This run uses the IHP SG13G2 PDK with a modified .lib file. The gates' delay, capacitance and power values were changed, so the results differ from those of the original IHP SG13G2. The other PDK files (.lef, .gds, wire RC) are unchanged.

**src/rtl/spi_baud_generator_p.sv**
```systemverilog
// spi_baud_generator_p: SCLK generator with sample/shift strobes and per-frame edge counting.
// Define SPI_BAUD_SHADOW_EN to freeze sppr/spr/cpol/cpha for the duration of a frame.
module spi_baud_generator_p #(
    parameter int SPPR_W = 3,
    parameter int SPR_W  = 3,
    parameter int DIV_W  = 12,
    parameter int DATA_W = 8
) (
    input  logic              PCLK,
    input  logic              PRESET,
    input  logic [1:0]        spi_mode_i,
    input  logic              spiswai_i,
    input  logic [SPPR_W-1:0] sppr_i,
    input  logic [SPR_W-1:0]  spr_i,
    input  logic              cpol_i,
    input  logic              cpha_i,
    input  logic              ss_i,
    output logic              sclk_o,
    output logic              miso_receive_sclk0_o,
    output logic              mosi_send_sclk0_o,
    output logic              miso_receive_sclk_o,
    output logic              mosi_send_sclk_o,
    output logic [DIV_W-1:0]  BaudRateDivisor_o,
    output logic              busy_o,
    output logic              frame_done_o
);
    localparam int EW = $clog2(2*DATA_W+1);
    localparam logic [EW-1:0] LAST_EDGE = EW'(2*DATA_W-1);
    typedef enum logic [1:0] {IDLE, RUN, DONE} state_t;
    state_t r_state, w_state_nxt;
    logic [DIV_W-1:0] r_cnt, r_div, w_base, w_h, w_d;
    logic [EW-1:0] r_edge;
    logic r_phase, r_arm, r_sclk, r_miso, r_mosi, r_done;
    logic w_en, w_tick, w_sample, w_phase_nxt, w_go;
    logic [SPPR_W-1:0] w_sppr;
    logic [SPR_W-1:0] w_spr;
    logic [SPR_W:0] w_sh;
    logic w_cpol, w_cpha;
`ifdef SPI_BAUD_SHADOW_EN
    logic [SPPR_W-1:0] r_sppr_s;
    logic [SPR_W-1:0] r_spr_s;
    logic r_cpol_s, r_cpha_s;
    always_ff @(posedge PCLK or posedge PRESET) begin
        if (PRESET) begin
            r_sppr_s <= '0;
            r_spr_s  <= '0;
            r_cpol_s <= 1'b0;
            r_cpha_s <= 1'b0;
        end else if (w_go) begin
            r_sppr_s <= sppr_i;
            r_spr_s  <= spr_i;
            r_cpol_s <= cpol_i;
            r_cpha_s <= cpha_i;
        end
    end
    // Idle tracks the live inputs so sclk_o and the divisor stay visible to software.
    assign w_sppr = (r_state == IDLE) ? sppr_i : r_sppr_s;
    assign w_spr  = (r_state == IDLE) ? spr_i  : r_spr_s;
    assign w_cpol = (r_state == IDLE) ? cpol_i : r_cpol_s;
    assign w_cpha = (r_state == IDLE) ? cpha_i : r_cpha_s;
`else
    assign w_sppr = sppr_i;
    assign w_spr  = spr_i;
    assign w_cpol = cpol_i;
    assign w_cpha = cpha_i;
`endif
    assign w_base   = DIV_W'(w_sppr) + DIV_W'(1);
    assign w_sh     = {1'b0, w_spr} + (SPR_W+1)'(1);
    assign w_d      = w_base << w_sh;
    assign w_h      = w_base << w_spr;
    assign w_en     = (spi_mode_i == 2'b00) || (spi_mode_i == 2'b01 && !spiswai_i);
    // >= rather than == so a shrinking divisor never lets the counter run past the compare.
    assign w_tick   = (r_state == RUN) && w_en && !ss_i && (r_cnt >= w_h - DIV_W'(1));
    assign w_sample = (r_edge[0] == w_cpha);
    always_comb begin
        w_state_nxt = r_state;
        if (ss_i || spi_mode_i[1])
            w_state_nxt = IDLE;
        else if (r_state == IDLE && w_en && r_arm)
            w_state_nxt = RUN;
        else if (w_tick && r_edge == LAST_EDGE)
            w_state_nxt = DONE;
        w_go        = (r_state == IDLE) && (w_state_nxt == RUN);
        w_phase_nxt = (w_state_nxt != RUN) ? 1'b0 : (r_phase ^ w_tick);
    end
    always_ff @(posedge PCLK or posedge PRESET) begin
        if (PRESET) begin
            r_state <= IDLE;
            r_cnt   <= '0;
            r_edge  <= '0;
            r_phase <= 1'b0;
            r_arm   <= 1'b1;
            r_sclk  <= 1'b0;
            r_miso  <= 1'b0;
            r_mosi  <= 1'b0;
            r_done  <= 1'b0;
            r_div   <= '0;
        end else begin
            r_state <= w_state_nxt;
            r_div   <= w_d;
            r_arm   <= ss_i || (r_arm && !w_go);
            r_phase <= w_phase_nxt;
            r_sclk  <= w_cpol ^ w_phase_nxt;
            r_miso  <= w_tick && w_sample;
            r_mosi  <= w_tick && !w_sample;
            r_done  <= w_tick && (r_edge == LAST_EDGE);
            if (w_state_nxt != RUN) begin
                r_cnt  <= '0;
                r_edge <= '0;
            end else if (w_tick) begin
                r_cnt  <= '0;
                r_edge <= r_edge + EW'(1);
            end else if (r_state == RUN && w_en) begin
                r_cnt  <= r_cnt + DIV_W'(1);
            end
        end
    end
    assign sclk_o               = r_sclk;
    assign miso_receive_sclk0_o = w_tick && w_sample;
    assign mosi_send_sclk0_o    = w_tick && !w_sample;
    assign miso_receive_sclk_o  = r_miso;
    assign mosi_send_sclk_o     = r_mosi;
    assign BaudRateDivisor_o    = r_div;
    assign busy_o               = (r_state == RUN);
    assign frame_done_o         = r_done;
endmodule

```
**config.mk**
```make
export PLATFORM = ihp-sg13g2
export DESIGN_NAME = spi_baud_generator_p
export DESIGN_NICKNAME = d
export VERILOG_FILES = /design/src/rtl/spi_baud_generator_p.sv
export SDC_FILE = /design/constraint.sdc
export NUM_CORES = 1
export LEC_CHECK = 0
export BUFFER_PORTS_ARGS = -buffer_cell sg13g2_buf_4
export CORE_MARGIN = 20
export CORE_UTILIZATION = 63
export DETAILED_ROUTE_END_ITERATION = 7
export HOLD_SLACK_MARGIN = 0.12
export LIB_FILES = /design/modified/sg13g2_stdcell_typ_1p20V_25C.lib
export PLACE_DENSITY = 0.95
export REMOVE_ABC_BUFFERS = 1
export SETUP_SLACK_MARGIN = 0.2
export SYNTH_ARGS = -nofsm -noshare
export SYNTH_HDL_FRONTEND = slang
export SYNTH_SLANG_ARGS = --single-unit
```
**constraint.sdc**
```tcl
create_clock -name PCLK -period 2.1 [get_ports PCLK]
set_input_delay 0.105 -clock PCLK [delete_from_list [all_inputs] [get_ports PCLK]]
set_output_delay 0.105 -clock PCLK [all_outputs]
set_load 0.05 [all_outputs]
```
**ihp-sg13g2_excerpts/config.mk**
```make
# Excerpt of ihp-sg13g2/config.mk
# A value set with ?= is a default, which the design's own settings replace.
export DONT_USE_CELLS += \
sg13g2_lgcp_1 \
sg13g2_sighold \
sg13g2_slgcp_1 \
sg13g2_dfrbp_2
export MIN_ROUTING_LAYER    ?= Metal2
export MAX_ROUTING_LAYER    ?= Metal5
```
**ihp-sg13g2_excerpts/tech.lef**
```lef
# Excerpt of ihp-sg13g2/lef/sg13g2_tech.lef
LAYER Metal1
  TYPE ROUTING ;
  DIRECTION HORIZONTAL ;
  PITCH 0.42 ;
  WIDTH 0.16 ;
END Metal1
LAYER Metal2
  TYPE ROUTING ;
  DIRECTION VERTICAL ;
  PITCH 0.48 ;
  WIDTH 0.20 ;
END Metal2
LAYER Metal3
  TYPE ROUTING ;
  DIRECTION HORIZONTAL ;
  PITCH 0.42 ;
  WIDTH 0.20 ;
END Metal3
LAYER Metal4
  TYPE ROUTING ;
  DIRECTION VERTICAL ;
  PITCH 0.48 ;
  WIDTH 0.20 ;
END Metal4
LAYER Metal5
  TYPE ROUTING ;
  DIRECTION HORIZONTAL ;
  PITCH 0.42 ;
  WIDTH 0.20 ;
END Metal5
# Excerpt of ihp-sg13g2/lef/sg13g2_stdcell.lef
SITE CoreSite
  CLASS CORE ;
  SIZE 0.48 BY 3.78 ;
END CoreSite
```
**ihp-sg13g2_excerpts/setRC.tcl**
```tcl
# Excerpt of ihp-sg13g2/setRC.tcl
# kohm/um and pF/um, for estimates until the routed wires are extracted.
set_layer_rc -layer Metal2 -resistance 2.53519E-03 -capacitance 1.69121E-04
set_layer_rc -layer Metal3 -resistance 1.54329E-03 -capacitance 1.82832E-04
set_layer_rc -layer Metal4 -resistance 6.31424E-04 -capacitance 1.66454E-04
set_layer_rc -layer Metal5 -resistance 6.84051E-04 -capacitance 8.57431E-05
set_wire_rc -signal -resistance 2.07259E-03 -capacitance 1.73072E-04
set_wire_rc -clock -resistance 2.48603E-03 -capacitance 1.44812E-04
```
**ihp-sg13g2_excerpts/modified/cells.lib**
```liberty
/* modified .lib (not the original values) */
/* An excerpt, not the whole library; the values are the modified ones that the flow read. Cells:
   for some kinds of gate, the type with the most instances after synthesis. It also covers part of
   the worst setup path after layout. Delay tables are given for some arcs of that path, cut to the
   rows and columns near its slews and loads. Where several tables fit an arc's edges, the slowest
   sets its delay; tables that set no delay on this path are left out. The other tables are samples,
   cut to their first index points. Other cells, attributes and tables are omitted. */
/* /design/modified/sg13g2_stdcell_typ_1p20V_25C.lib (modified) */
library (sg13g2_stdcell_typ_1p20V_25C) {
  delay_model : table_lookup;
  capacitive_load_unit (1,pf);
  leakage_power_unit : "1pW";
  time_unit : "1ns";
  voltage_unit : "1V";
  input_threshold_pct_fall : 50;
  input_threshold_pct_rise : 50;
  nom_voltage : 1.2;
  output_threshold_pct_fall : 50;
  output_threshold_pct_rise : 50;
  slew_lower_threshold_pct_fall : 20;
  slew_lower_threshold_pct_rise : 20;
  slew_upper_threshold_pct_fall : 80;
  slew_upper_threshold_pct_rise : 80;
  power_lut_template (POWER_7x7ds1) {
    variable_1 : input_transition_time;
    variable_2 : total_output_net_capacitance;
  }
  lu_table_template (TIMING_DELAY_7x7ds1) {
    variable_1 : input_net_transition;
    variable_2 : total_output_net_capacitance;
  }
  power_lut_template (passive_POWER_7x1ds1) {
    variable_1 : input_transition_time;
  }
  cell (sg13g2_a21o_1) {
    area : 12.7008;
    pin (X) {
      direction : "output";
      function : "((A1*A2)+B1)";
      timing () {
        related_pin : "A2";
        timing_sense : positive_unate;
        timing_type : combinational;
        when : "!B1";
        cell_rise (TIMING_DELAY_7x7ds1) {
          index_1 ("0.0186, 0.0966, 0.174");
          index_2 ("0.001, 0.0234, 0.039");
          values ( \
            "0.0618244, 0.113353, 0.145404", \
            "0.086075, 0.137913, 0.169962", \
            "0.103785, 0.156422, 0.188524" \
          );
        }
      }
    }
    pin (A1) {
      direction : "input";
      capacitance : 0.00190231;
    }
    pin (A2) {
      direction : "input";
      capacitance : 0.00196514;
    }
    pin (B1) {
      direction : "input";
      capacitance : 0.00184214;
    }
  }
  cell (sg13g2_a21oi_1) {
    area : 9.072;
    cell_leakage_power : 222.085;
    pin (Y) {
      direction : "output";
      function : "!((A1*A2)+B1)";
    }
    pin (A1) {
      direction : "input";
      capacitance : 0.00210974;
    }
    pin (A2) {
      direction : "input";
      capacitance : 0.00213464;
    }
    pin (B1) {
      direction : "input";
      capacitance : 0.0020148;
    }
  }
  cell (sg13g2_a22oi_1) {
    area : 10.8486;
    pin (Y) {
      direction : "output";
      function : "!((A1*A2)+(B1*B2))";
      timing () {
        related_pin : "B1";
        timing_sense : negative_unate;
        timing_type : combinational;
        when : "(A1 * !A2)";
        cell_rise (TIMING_DELAY_7x7ds1) {
          index_1 ("0.0186, 0.0966");
          index_2 ("0.001, 0.0234");
          values ( \
            "0.0416189, 0.138178", \
            "0.0639433, 0.164416" \
          );
        }
      }
    }
    pin (A1) {
      direction : "input";
      capacitance : 0.00217253;
    }
    pin (A2) {
      direction : "input";
      capacitance : 0.00216698;
    }
    pin (B1) {
      direction : "input";
      capacitance : 0.00212651;
    }
    pin (B2) {
      direction : "input";
      capacitance : 0.00211077;
    }
  }
  cell (sg13g2_and2_1) {
    area : 9.072;
    cell_leakage_power : 337.145;
    pin (X) {
      direction : "output";
      function : "(A*B)";
      timing () {
        related_pin : "A";
        timing_sense : positive_unate;
        timing_type : combinational;
        cell_rise (TIMING_DELAY_7x7ds1) {
          index_1 ("0.0186, 0.0966");
          index_2 ("0.001, 0.0234, 0.039");
          values ( \
            "0.0483972, 0.0986099, 0.130513", \
            "0.0718957, 0.122819, 0.154667" \
          );
        }
      }
    }
    pin (A) {
      direction : "input";
      capacitance : 0.00249171;
    }
    pin (B) {
      direction : "input";
      capacitance : 0.0024854;
    }
  }
  cell (sg13g2_buf_1) {
    area : 7.2576;
    cell_leakage_power : 219.531;
    pin (X) {
      direction : "output";
      function : "A";
    }
    pin (A) {
      direction : "input";
      capacitance : 0.00199178;
    }
  }
  cell (sg13g2_buf_4) {
    area : 14.5152;
    pin (X) {
      direction : "output";
      function : "A";
      timing () {
        related_pin : "A";
        timing_sense : positive_unate;
        timing_type : combinational;
        cell_rise (TIMING_DELAY_7x7ds1) {
          index_1 ("0.0186, 0.0966");
          index_2 ("0.001, 0.0936, 0.156");
          values ( \
            "0.0425176, 0.0878832, 0.114296", \
            "0.0675372, 0.113612, 0.139888" \
          );
        }
      }
    }
    pin (A) {
      direction : "input";
      capacitance : 0.00325789;
    }
  }
  cell (sg13g2_dfrbpq_1) {
    area : 48.9888;
    cell_leakage_power : 1128.24;
    pin (Q) {
      direction : "output";
      function : "IQ";
      timing () {
        related_pin : "CLK";
        timing_sense : non_unate;
        timing_type : rising_edge;
        cell_rise (TIMING_DELAY_7x7ds1) {
          index_1 ("0.0186, 0.0966");
          index_2 ("0.001, 0.0234");
          values ( \
            "0.078156, 0.110778", \
            "0.0969415, 0.129851" \
          );
        }
      }
    }
    pin (CLK) {
      direction : "input";
      capacitance : 0.00276968;
      internal_power () {
        rise_power (passive_POWER_7x1ds1) {
          index_1 ("0.0186, 0.0966, 0.174");
          values ( \
            "0.00905838, 0.00874161, 0.00876326" \
          );
        }
      }
    }
    pin (D) {
      direction : "input";
      capacitance : 0.00141962;
    }
    pin (RESET_B) {
      direction : "input";
      capacitance : 0.00508666;
    }
    ff (IQ,IQN) {
      clear : "RESET_B'";
      clocked_on : "CLK";
      next_state : "D";
    }
  }
  cell (sg13g2_inv_1) {
    area : 5.4432;
    cell_leakage_power : 84.4243;
    pin (Y) {
      direction : "output";
      function : "!(A)";
      timing () {
        related_pin : "A";
        timing_sense : negative_unate;
        timing_type : combinational;
        cell_rise (TIMING_DELAY_7x7ds1) {
          index_1 ("0.0186, 0.0966, 0.174");
          index_2 ("0.001, 0.0234, 0.039");
          values ( \
            "0.0183026, 0.0755582, 0.114042", \
            "0.0354517, 0.113367, 0.153384", \
            "0.0440188, 0.143317, 0.188001" \
          );
        }
      }
    }
    pin (A) {
      direction : "input";
      capacitance : 0.00240866;
    }
  }
  cell (sg13g2_mux2_1) {
    area : 18.144;
    cell_leakage_power : 433.557;
    pin (X) {
      direction : "output";
      function : "(!S*A0)+(S*A1)";
      timing () {
        related_pin : "S";
        timing_sense : negative_unate;
        timing_type : combinational;
        when : "(A0 * !A1)";
        cell_fall (TIMING_DELAY_7x7ds1) {
          index_1 ("0.0186, 0.0966, 0.174");
          index_2 ("0.001, 0.0234");
          values ( \
            "0.12336, 0.182169", \
            "0.153073, 0.211817", \
            "0.172007, 0.230646" \
          );
        }
      }
    }
    pin (A0) {
      direction : "input";
      capacitance : 0.00278055;
    }
    pin (A1) {
      direction : "input";
      capacitance : 0.00288461;
    }
    pin (S) {
      direction : "input";
      capacitance : 0.00505031;
    }
  }
  cell (sg13g2_nand2_1) {
    area : 7.2576;
    cell_leakage_power : 95.0574;
    pin (Y) {
      direction : "output";
      function : "!(A*B)";
      internal_power () {
        related_pin : "B";
        rise_power (POWER_7x7ds1) {
          index_1 ("0.0186, 0.0966");
          index_2 ("0.001, 0.0234");
          values ( \
            "0.0017647, 0.00189817", \
            "0.00162669, 0.00177502" \
          );
        }
      }
    }
    pin (A) {
      direction : "input";
      capacitance : 0.00279935;
    }
    pin (B) {
      direction : "input";
      capacitance : 0.00288878;
    }
  }
  cell (sg13g2_nand2b_1) {
    area : 9.072;
    pin (Y) {
      direction : "output";
      function : "!(!A_N*B)";
      timing () {
        related_pin : "A_N";
        timing_sense : positive_unate;
        timing_type : combinational;
        cell_rise (TIMING_DELAY_7x7ds1) {
          index_1 ("0.0186, 0.0966, 0.174");
          index_2 ("0.001, 0.0234, 0.039");
          values ( \
            "0.0432346, 0.0975773, 0.1337", \
            "0.0709161, 0.125733, 0.16201", \
            "0.0883743, 0.143692, 0.179912" \
          );
        }
      }
    }
    pin (A_N) {
      direction : "input";
      capacitance : 0.00217491;
    }
    pin (B) {
      direction : "input";
      capacitance : 0.00293461;
    }
  }
  cell (sg13g2_nor2_1) {
    area : 7.2576;
    cell_leakage_power : 160.042;
    pin (Y) {
      direction : "output";
      function : "!(A+B)";
    }
    pin (A) {
      direction : "input";
      capacitance : 0.00325353;
    }
    pin (B) {
      direction : "input";
      capacitance : 0.00312339;
    }
  }
  cell (sg13g2_nor3_2) {
    area : 16.3296;
    pin (Y) {
      direction : "output";
      function : "!(A+B+C)";
      timing () {
        related_pin : "A";
        timing_sense : negative_unate;
        timing_type : combinational;
        cell_rise (TIMING_DELAY_7x7ds1) {
          index_1 ("0.0966, 0.174");
          index_2 ("0.001, 0.0468, 0.078");
          values ( \
            "0.0474452, 0.150936, 0.219842", \
            "0.0548875, 0.161804, 0.230731" \
          );
        }
      }
    }
    pin (A) {
      direction : "input";
      capacitance : 0.00616287;
    }
    pin (B) {
      direction : "input";
      capacitance : 0.00615443;
    }
    pin (C) {
      direction : "input";
      capacitance : 0.00596188;
    }
  }
  cell (sg13g2_o21ai_1) {
    area : 9.072;
    cell_leakage_power : 216.554;
    pin (Y) {
      direction : "output";
      function : "!((A1+A2)*B1)";
      timing () {
        related_pin : "A1";
        timing_sense : negative_unate;
        timing_type : combinational;
        cell_rise (TIMING_DELAY_7x7ds1) {
          index_1 ("0.0186, 0.0966");
          index_2 ("0.001, 0.0234");
          values ( \
            "0.0367628, 0.122995", \
            "0.0524416, 0.140818" \
          );
        }
      }
      internal_power () {
        related_pin : "B1";
        rise_power (POWER_7x7ds1) {
          index_1 ("0.0186, 0.0966, 0.174");
          index_2 ("0.001, 0.0234");
          values ( \
            "0.00162257, 0.00211461", \
            "0.00147563, 0.00188848", \
            "0.00161769, 0.00174989" \
          );
        }
      }
    }
    pin (A1) {
      direction : "input";
      capacitance : 0.00354013;
    }
    pin (A2) {
      direction : "input";
      capacitance : 0.00350763;
    }
    pin (B1) {
      direction : "input";
      capacitance : 0.00337011;
    }
  }
  cell (sg13g2_or2_1) {
    area : 9.072;
    cell_leakage_power : 126.385;
    pin (X) {
      direction : "output";
      function : "(A+B)";
      timing () {
        related_pin : "A";
        timing_sense : positive_unate;
        timing_type : combinational;
        cell_rise (TIMING_DELAY_7x7ds1) {
          index_1 ("0.0186, 0.0966");
          index_2 ("0.001, 0.0234, 0.039");
          values ( \
            "0.028747, 0.0623939, 0.0845447", \
            "0.0477005, 0.0816143, 0.103792" \
          );
        }
      }
    }
    pin (A) {
      direction : "input";
      capacitance : 0.00249344;
    }
    pin (B) {
      direction : "input";
      capacitance : 0.00232009;
    }
  }
  cell (sg13g2_tielo) {
    area : 7.2576;
    cell_leakage_power : 96.6062;
    pin (L_LO) {
      direction : "output";
      function : "0";
    }
  }
  cell (sg13g2_xnor2_1) {
    area : 14.5152;
    cell_leakage_power : 403.168;
    pin (Y) {
      direction : "output";
      function : "!(A^B)";
      timing () {
        related_pin : "A";
        timing_sense : non_unate;
        timing_type : combinational;
        cell_rise (TIMING_DELAY_7x7ds1) {
          index_1 ("0.0186, 0.0966");
          index_2 ("0.001, 0.0234");
          values ( \
            "0.0462367, 0.158453", \
            "0.0696471, 0.185796" \
          );
        }
      }
    }
    pin (A) {
      direction : "input";
      capacitance : 0.00466609;
    }
    pin (B) {
      direction : "input";
      capacitance : 0.0042233;
    }
  }
}
```
(results with the modified .lib)
Use of the excerpt's cells after synthesis
Cells by type: dfrbpq_1 (count 36, area 1763.6 sq um); nand2_1 (count 34, area 246.8 sq um); o21ai_1 (count 28, area 254.0 sq um); nor2_1 (count 27, area 196.0 sq um); a21oi_1 (count 20, area 181.4 sq um); and2_1 (count 16, area 145.2 sq um); inv_1 (count 16, area 87.1 sq um); nand2b_1 (count 11, area 99.8 sq um); a22oi_1 (count 10, area 108.5 sq um); or2_1 (count 10, area 90.7 sq um); buf_1 (count 9, area 65.3 sq um); buf_4 (count 3, area 43.5 sq um); xnor2_1 (count 3, area 43.5 sq um); mux2_1 (count 2, area 36.3 sq um); a21o_1 (count 2, area 25.4 sq um); nor3_2 (count 1, area 16.3 sq um); tielo (count 1, area 7.3 sq um); types not in the excerpt (17) (count 90, area 985.2 sq um); all cells (count 319, area 4395.9 sq um).

Slew, load and delay along the final worst setup path
With extracted wires. A load is pins plus wire; the timer also models wire resistance, so a delay can differ from the table's value at that load.

Path type: in2out. Arrival at the input port: 0.1050 ns.

Arcs: dlygate4sd3_1 (pins A to X, transitions rise to rise, wire delay to the input 0.0000 ns, input slew 0.0000 ns, load 0.0041 pF, arc delay 0.2076 ns, arrival at the output 0.3127 ns); buf_4 (pins A to X, transitions rise to rise, wire delay to the input 0.0000 ns, input slew 0.0230 ns, load 0.0096 pF, arc delay 0.0481 ns, arrival at the output 0.3608 ns); buf_1 (pins A to X, transitions rise to rise, wire delay to the input 0.0001 ns, input slew 0.0163 ns, load 0.0269 pF, arc delay 0.0743 ns, arrival at the output 0.4352 ns); buf_1 (pins A to X, transitions rise to rise, wire delay to the input 0.0002 ns, input slew 0.0692 ns, load 0.0312 pF, arc delay 0.0952 ns, arrival at the output 0.5306 ns); buf_1 (pins A to X, transitions rise to rise, wire delay to the input 0.0004 ns, input slew 0.0798 ns, load 0.0302 pF, arc delay 0.0963 ns, arrival at the output 0.6272 ns); mux2_1 (pins S to X, transitions rise to fall, wire delay to the input 0.0004 ns, input slew 0.0773 ns, load 0.0036 pF, arc delay 0.1526 ns, arrival at the output 0.7802 ns); a22oi_1 (pins B1 to Y, transitions fall to rise, wire delay to the input 0.0000 ns, input slew 0.0332 ns, load 0.0031 pF, arc delay 0.0548 ns, arrival at the output 0.8350 ns); nand2b_1 (pins A_N to Y, transitions rise to rise, wire delay to the input 0.0000 ns, input slew 0.0491 ns, load 0.0090 pF, arc delay 0.0734 ns, arrival at the output 0.9084 ns); nand3_1 (pins B to Y, transitions rise to fall, wire delay to the input 0.0001 ns, input slew 0.0432 ns, load 0.0143 pF, arc delay 0.1191 ns, arrival at the output 1.0276 ns); nor3_2 (pins A to Y, transitions fall to rise, wire delay to the input 0.0002 ns, input slew 0.1272 ns, load 0.0120 pF, arc delay 0.0756 ns, arrival at the output 1.1034 ns); a21o_1 (pins A2 to X, transitions rise to rise, wire delay to the input 0.0002 ns, input slew 0.0560 ns, load 0.0198 pF, arc delay 0.1167 ns, arrival at the output 1.2203 ns); and2_1 (pins A to X, transitions rise to rise, wire delay to the input 0.0002 ns, input slew 0.0671 ns, load 0.0106 pF, arc delay 0.0846 ns, arrival at the output 1.3051 ns); buf_4 (pins A to X, transitions rise to rise, wire delay to the input 0.0002 ns, input slew 0.0402 ns, load 0.0558 pF, arc delay 0.0758 ns, arrival at the output 1.3811 ns).

Arrival time: 1.3820 ns. Data required time: 1.9950 ns. Slack: 0.6130 ns.

(results with the modified .lib)
==> flow_metrics.tcl <==
set metrics [dict create \
    grt_remaining_overflow 0 \
    powerDensity_nw_per_um2 281.2 \
    fill_cells 275 \
    clock_path_buffers 2 \
    ys_top_cells_by_count "dfrbpq_1 (36), nand2_1 (34), o21ai_1 (28)" \
    maxSlewHeadroom 0.9256 \
    cts_setup_buffers 0 \
    start_util 0.6669 \
    period_needed_ns 1.487 \
    synth_flop_cell "dfrbpq_1" \
    post_cts_resized 0 \
    dr_total_vias 2498 \
    syn-mean-instance-area_um2 13.78 \
    nWellTaps 0 \
    vdd_drop_max_mv 4.079 \
    wl_per_cell_um 23.17 \
    drt-total-wl_um 8690 \
    clk_latency_ns 0.13 \
    finalSetupTns_ns 0 \
    worst_pin_slew_ns 0.1865 \
    finClkSkew_ns 0.005891 \
    netlist_top_cells_area "dfrbpq_1 (40%), o21ai_1 (5.8%), nand2_1 (5.6%), nor2_1 (4.5%), a21oi_1 (4.1%)" \
    cp.required_ns 2.00 \
    grt_setup_unrepaired "no" \
    synth_comb_area_leader "simple AND/OR/NAND/NOR gates" \
    critPathMaxFanout 8 \
    finalSetupViolCount 0 \
    yosys.area_share.simple 0.3418 \
    drc 0 \
    yosysMostFrequentCell "dfrbpq_1" \
    synth_top_area_share 0.4012 \
    criticalPathCategory "in -> out" \
    hp-class "reg -> reg" \
    gp_congestion 0.5425 \
    postLayoutCoreUtil 0.7762 \
    cp.arrival_ns 1.38 \
    dr.pass1.iters 4 \
    synth_xor_area_frac 0.01981 \
    grt_usage 0.08189 \
    cts_tree "built" \
    drv_fanout 0 \
    synth_compound_area_frac 0.1493 \
    dieArea_um2 15260 \
    status "completed" \
    netlist_area_um2 4396 \
    yosysSeqAreaShare 0.4012 \
    cts_inserted_buffers 9 \
    ant_nets 0 \
    synthCells 319 \
    io_buffers 31 \
    grt_max_degree 9 \
    muxShareOfSynthArea 0.01280 \
    finalMaxSlewViolations 0 \
    p_leak_nw 228.5 \
    drive_gt1_frac 0.1307 \
    cap_viol_max_count 0 \
    end_kind "output port" \
    placedCellCount 355 \
    path_clk_slew_ns 0.03 \
    ios 33 \
    diodes 0 \
    rows 21 \
    grt_pass1_wl_um 14640 \
    synth-seq-cells 36 \
    drtIter0Drc 193 \
    stdcell_count 375 \
    htreeDepth 3 \
    synth_largest_area_cell "dfrbpq_1" \
    cp-start-kind "input port" \
    min_period_over_period 0.7081 \
    dp_hpwl_um 6432 \
    die_width_um 123.5 \
    viasPerCell 6.661 \
    die_h_um 123.5 \
    layout.nets 387 \
    hold-worst-slack_ns 0.1465 \
    synth.distinct_cells 34 \
    synth_warnings 1 \
    fmax_ghz 0.6725 \
    rrSetupSlack_ns 1.04 \
    core_area_um2 6592 \
    syn_to_final_growth_pct 16.38 \
    cts_root_buffer "buf_4" \
    antenna_found_initial 0 \
    cts.sinks 36 \
    first_global_vias 2355 \
    hold_viol_final 0 \
]
==> metal layers <==
| layer | up-vias | global-route usage | wire, µm |
|---|---|---|---|
| Metal3 | 161 | 0.1099 | 3461 |
| Metal5 | - | 0 | 58 |
| Metal4 | 9 | 0.002754 | 710 |
| Metal2 | 1095 | 0.2307 | 4460 |
| Metal1 | 1233 | - | - |
==> flip-flops by register name (all words and copies together) (netlist names) <==
signal and cells:
sclk_o 1, r_arm 1, miso_receive_sclk_o 1, mosi_send_sclk_o 1, BaudRateDivisor_o 11, r_state 2, r_cnt 12, r_edge 5
r_phase 1, frame_done_o 1
==> where the power goes <==
| group | total, W | internal (W) | switching, W |
|---|---|---|---|
| Combinational | 0.000195 | 0.0000884 | 0.000106 |
| Clock | 0.000463 | 0.000294 | 0.000168 |
| Sequential | 0.000781 | 0.000777 | 0.00000425 |
==> timing repair <==
action                                  CTS  global route
hold buffers                              7             0
endpoints found under the setup margin    0             0
endpoints found under the hold margin     8             0
==> per-stage QoR <==
| stage | cell area, µm² | setup WS (ns) | total power (W) |
|---|---|---|---|
| 3_5_place_dp | 4814 | 0.8306 | 0.0009695 |
| 2_1_floorplan | 4168 | 1.123 | 0.0008837 |
| 4_1_cts | 5117 | 0.6273 | 0.001438 |
| 3_3_place_gp | 4814 | 0.8758 | 0.0009652 |
| 6_report | 5117 | 0.6130 | 0.001439 |
| 5_1_grt | 5117 | 0.5422 | 0.001483 |
==> cells by family (layout without fill, tap and decap cells) <==
logic type      Yosys count  count (layout)
mux                       3               3
compound gates           66              66
simple gates            168             168
other cells               1               1
xor+xnor                  6               6
flops                    36              36
buf+inv                  39              95
==> worst max-delay path, stage by stage <==
cell	delay, ns
dlygate4sd3_1	0.21
buf_4	0.05
buf_1	0.07
buf_1	0.10
buf_1	0.10
mux2_1	0.15
a22oi_1	0.05
nand2b_1	0.07
nand3_1	0.12
nor3_2	0.08
a21o_1	0.12
and2_1	0.08
buf_4	0.08
==> cell type report <==
type | instances | area, µm² | share of cell area
clock buffers | 13 | 188.7 | 0.03688
inverters | 17 | 94.35 | 0.01844
multi-input cells | 243 | 2302 | 0.4500
flip-flops and latches | 36 | 1764 | 0.3447
tie cells | 1 | 7.258 | 0.001418
repair buffers | 65 | 760.2 | 0.1486
==> worst paths after layout <==
path,from,end,cells past startpoint
worst max register to register,r_state[0]$_DFF_PP0_,r_state[1]$_DFF_PP0_,9
min in group asynchronous,PRESET,r_edge[1]$_DFFE_PP0P_,2
worst max-delay path,spr_i[0],mosi_send_sclk0_o,13
worst min register to register,r_cnt[10]$_DFFE_PP0P_,r_cnt[10]$_DFFE_PP0P_,1
max in group asynchronous,PRESET,r_cnt[0]$_DFFE_PP0P_,5
worst min-delay path,r_cnt[10]$_DFFE_PP0P_,r_cnt[10]$_DFFE_PP0P_,1
==> cells in the final DEF (no fill, tap or decap), drive strengths merged, types with 9 or more instances in the layout <==
master	instances
a21oi	21
nand4	9
nand2b	11
inv	17
or2	10
o21ai	28
nor2	27
nand2	35
and2	16
a22oi	10
nand3	16
buf	71
nor3	20
dfrbpq	36
Power figures use the tool's default switching activity.
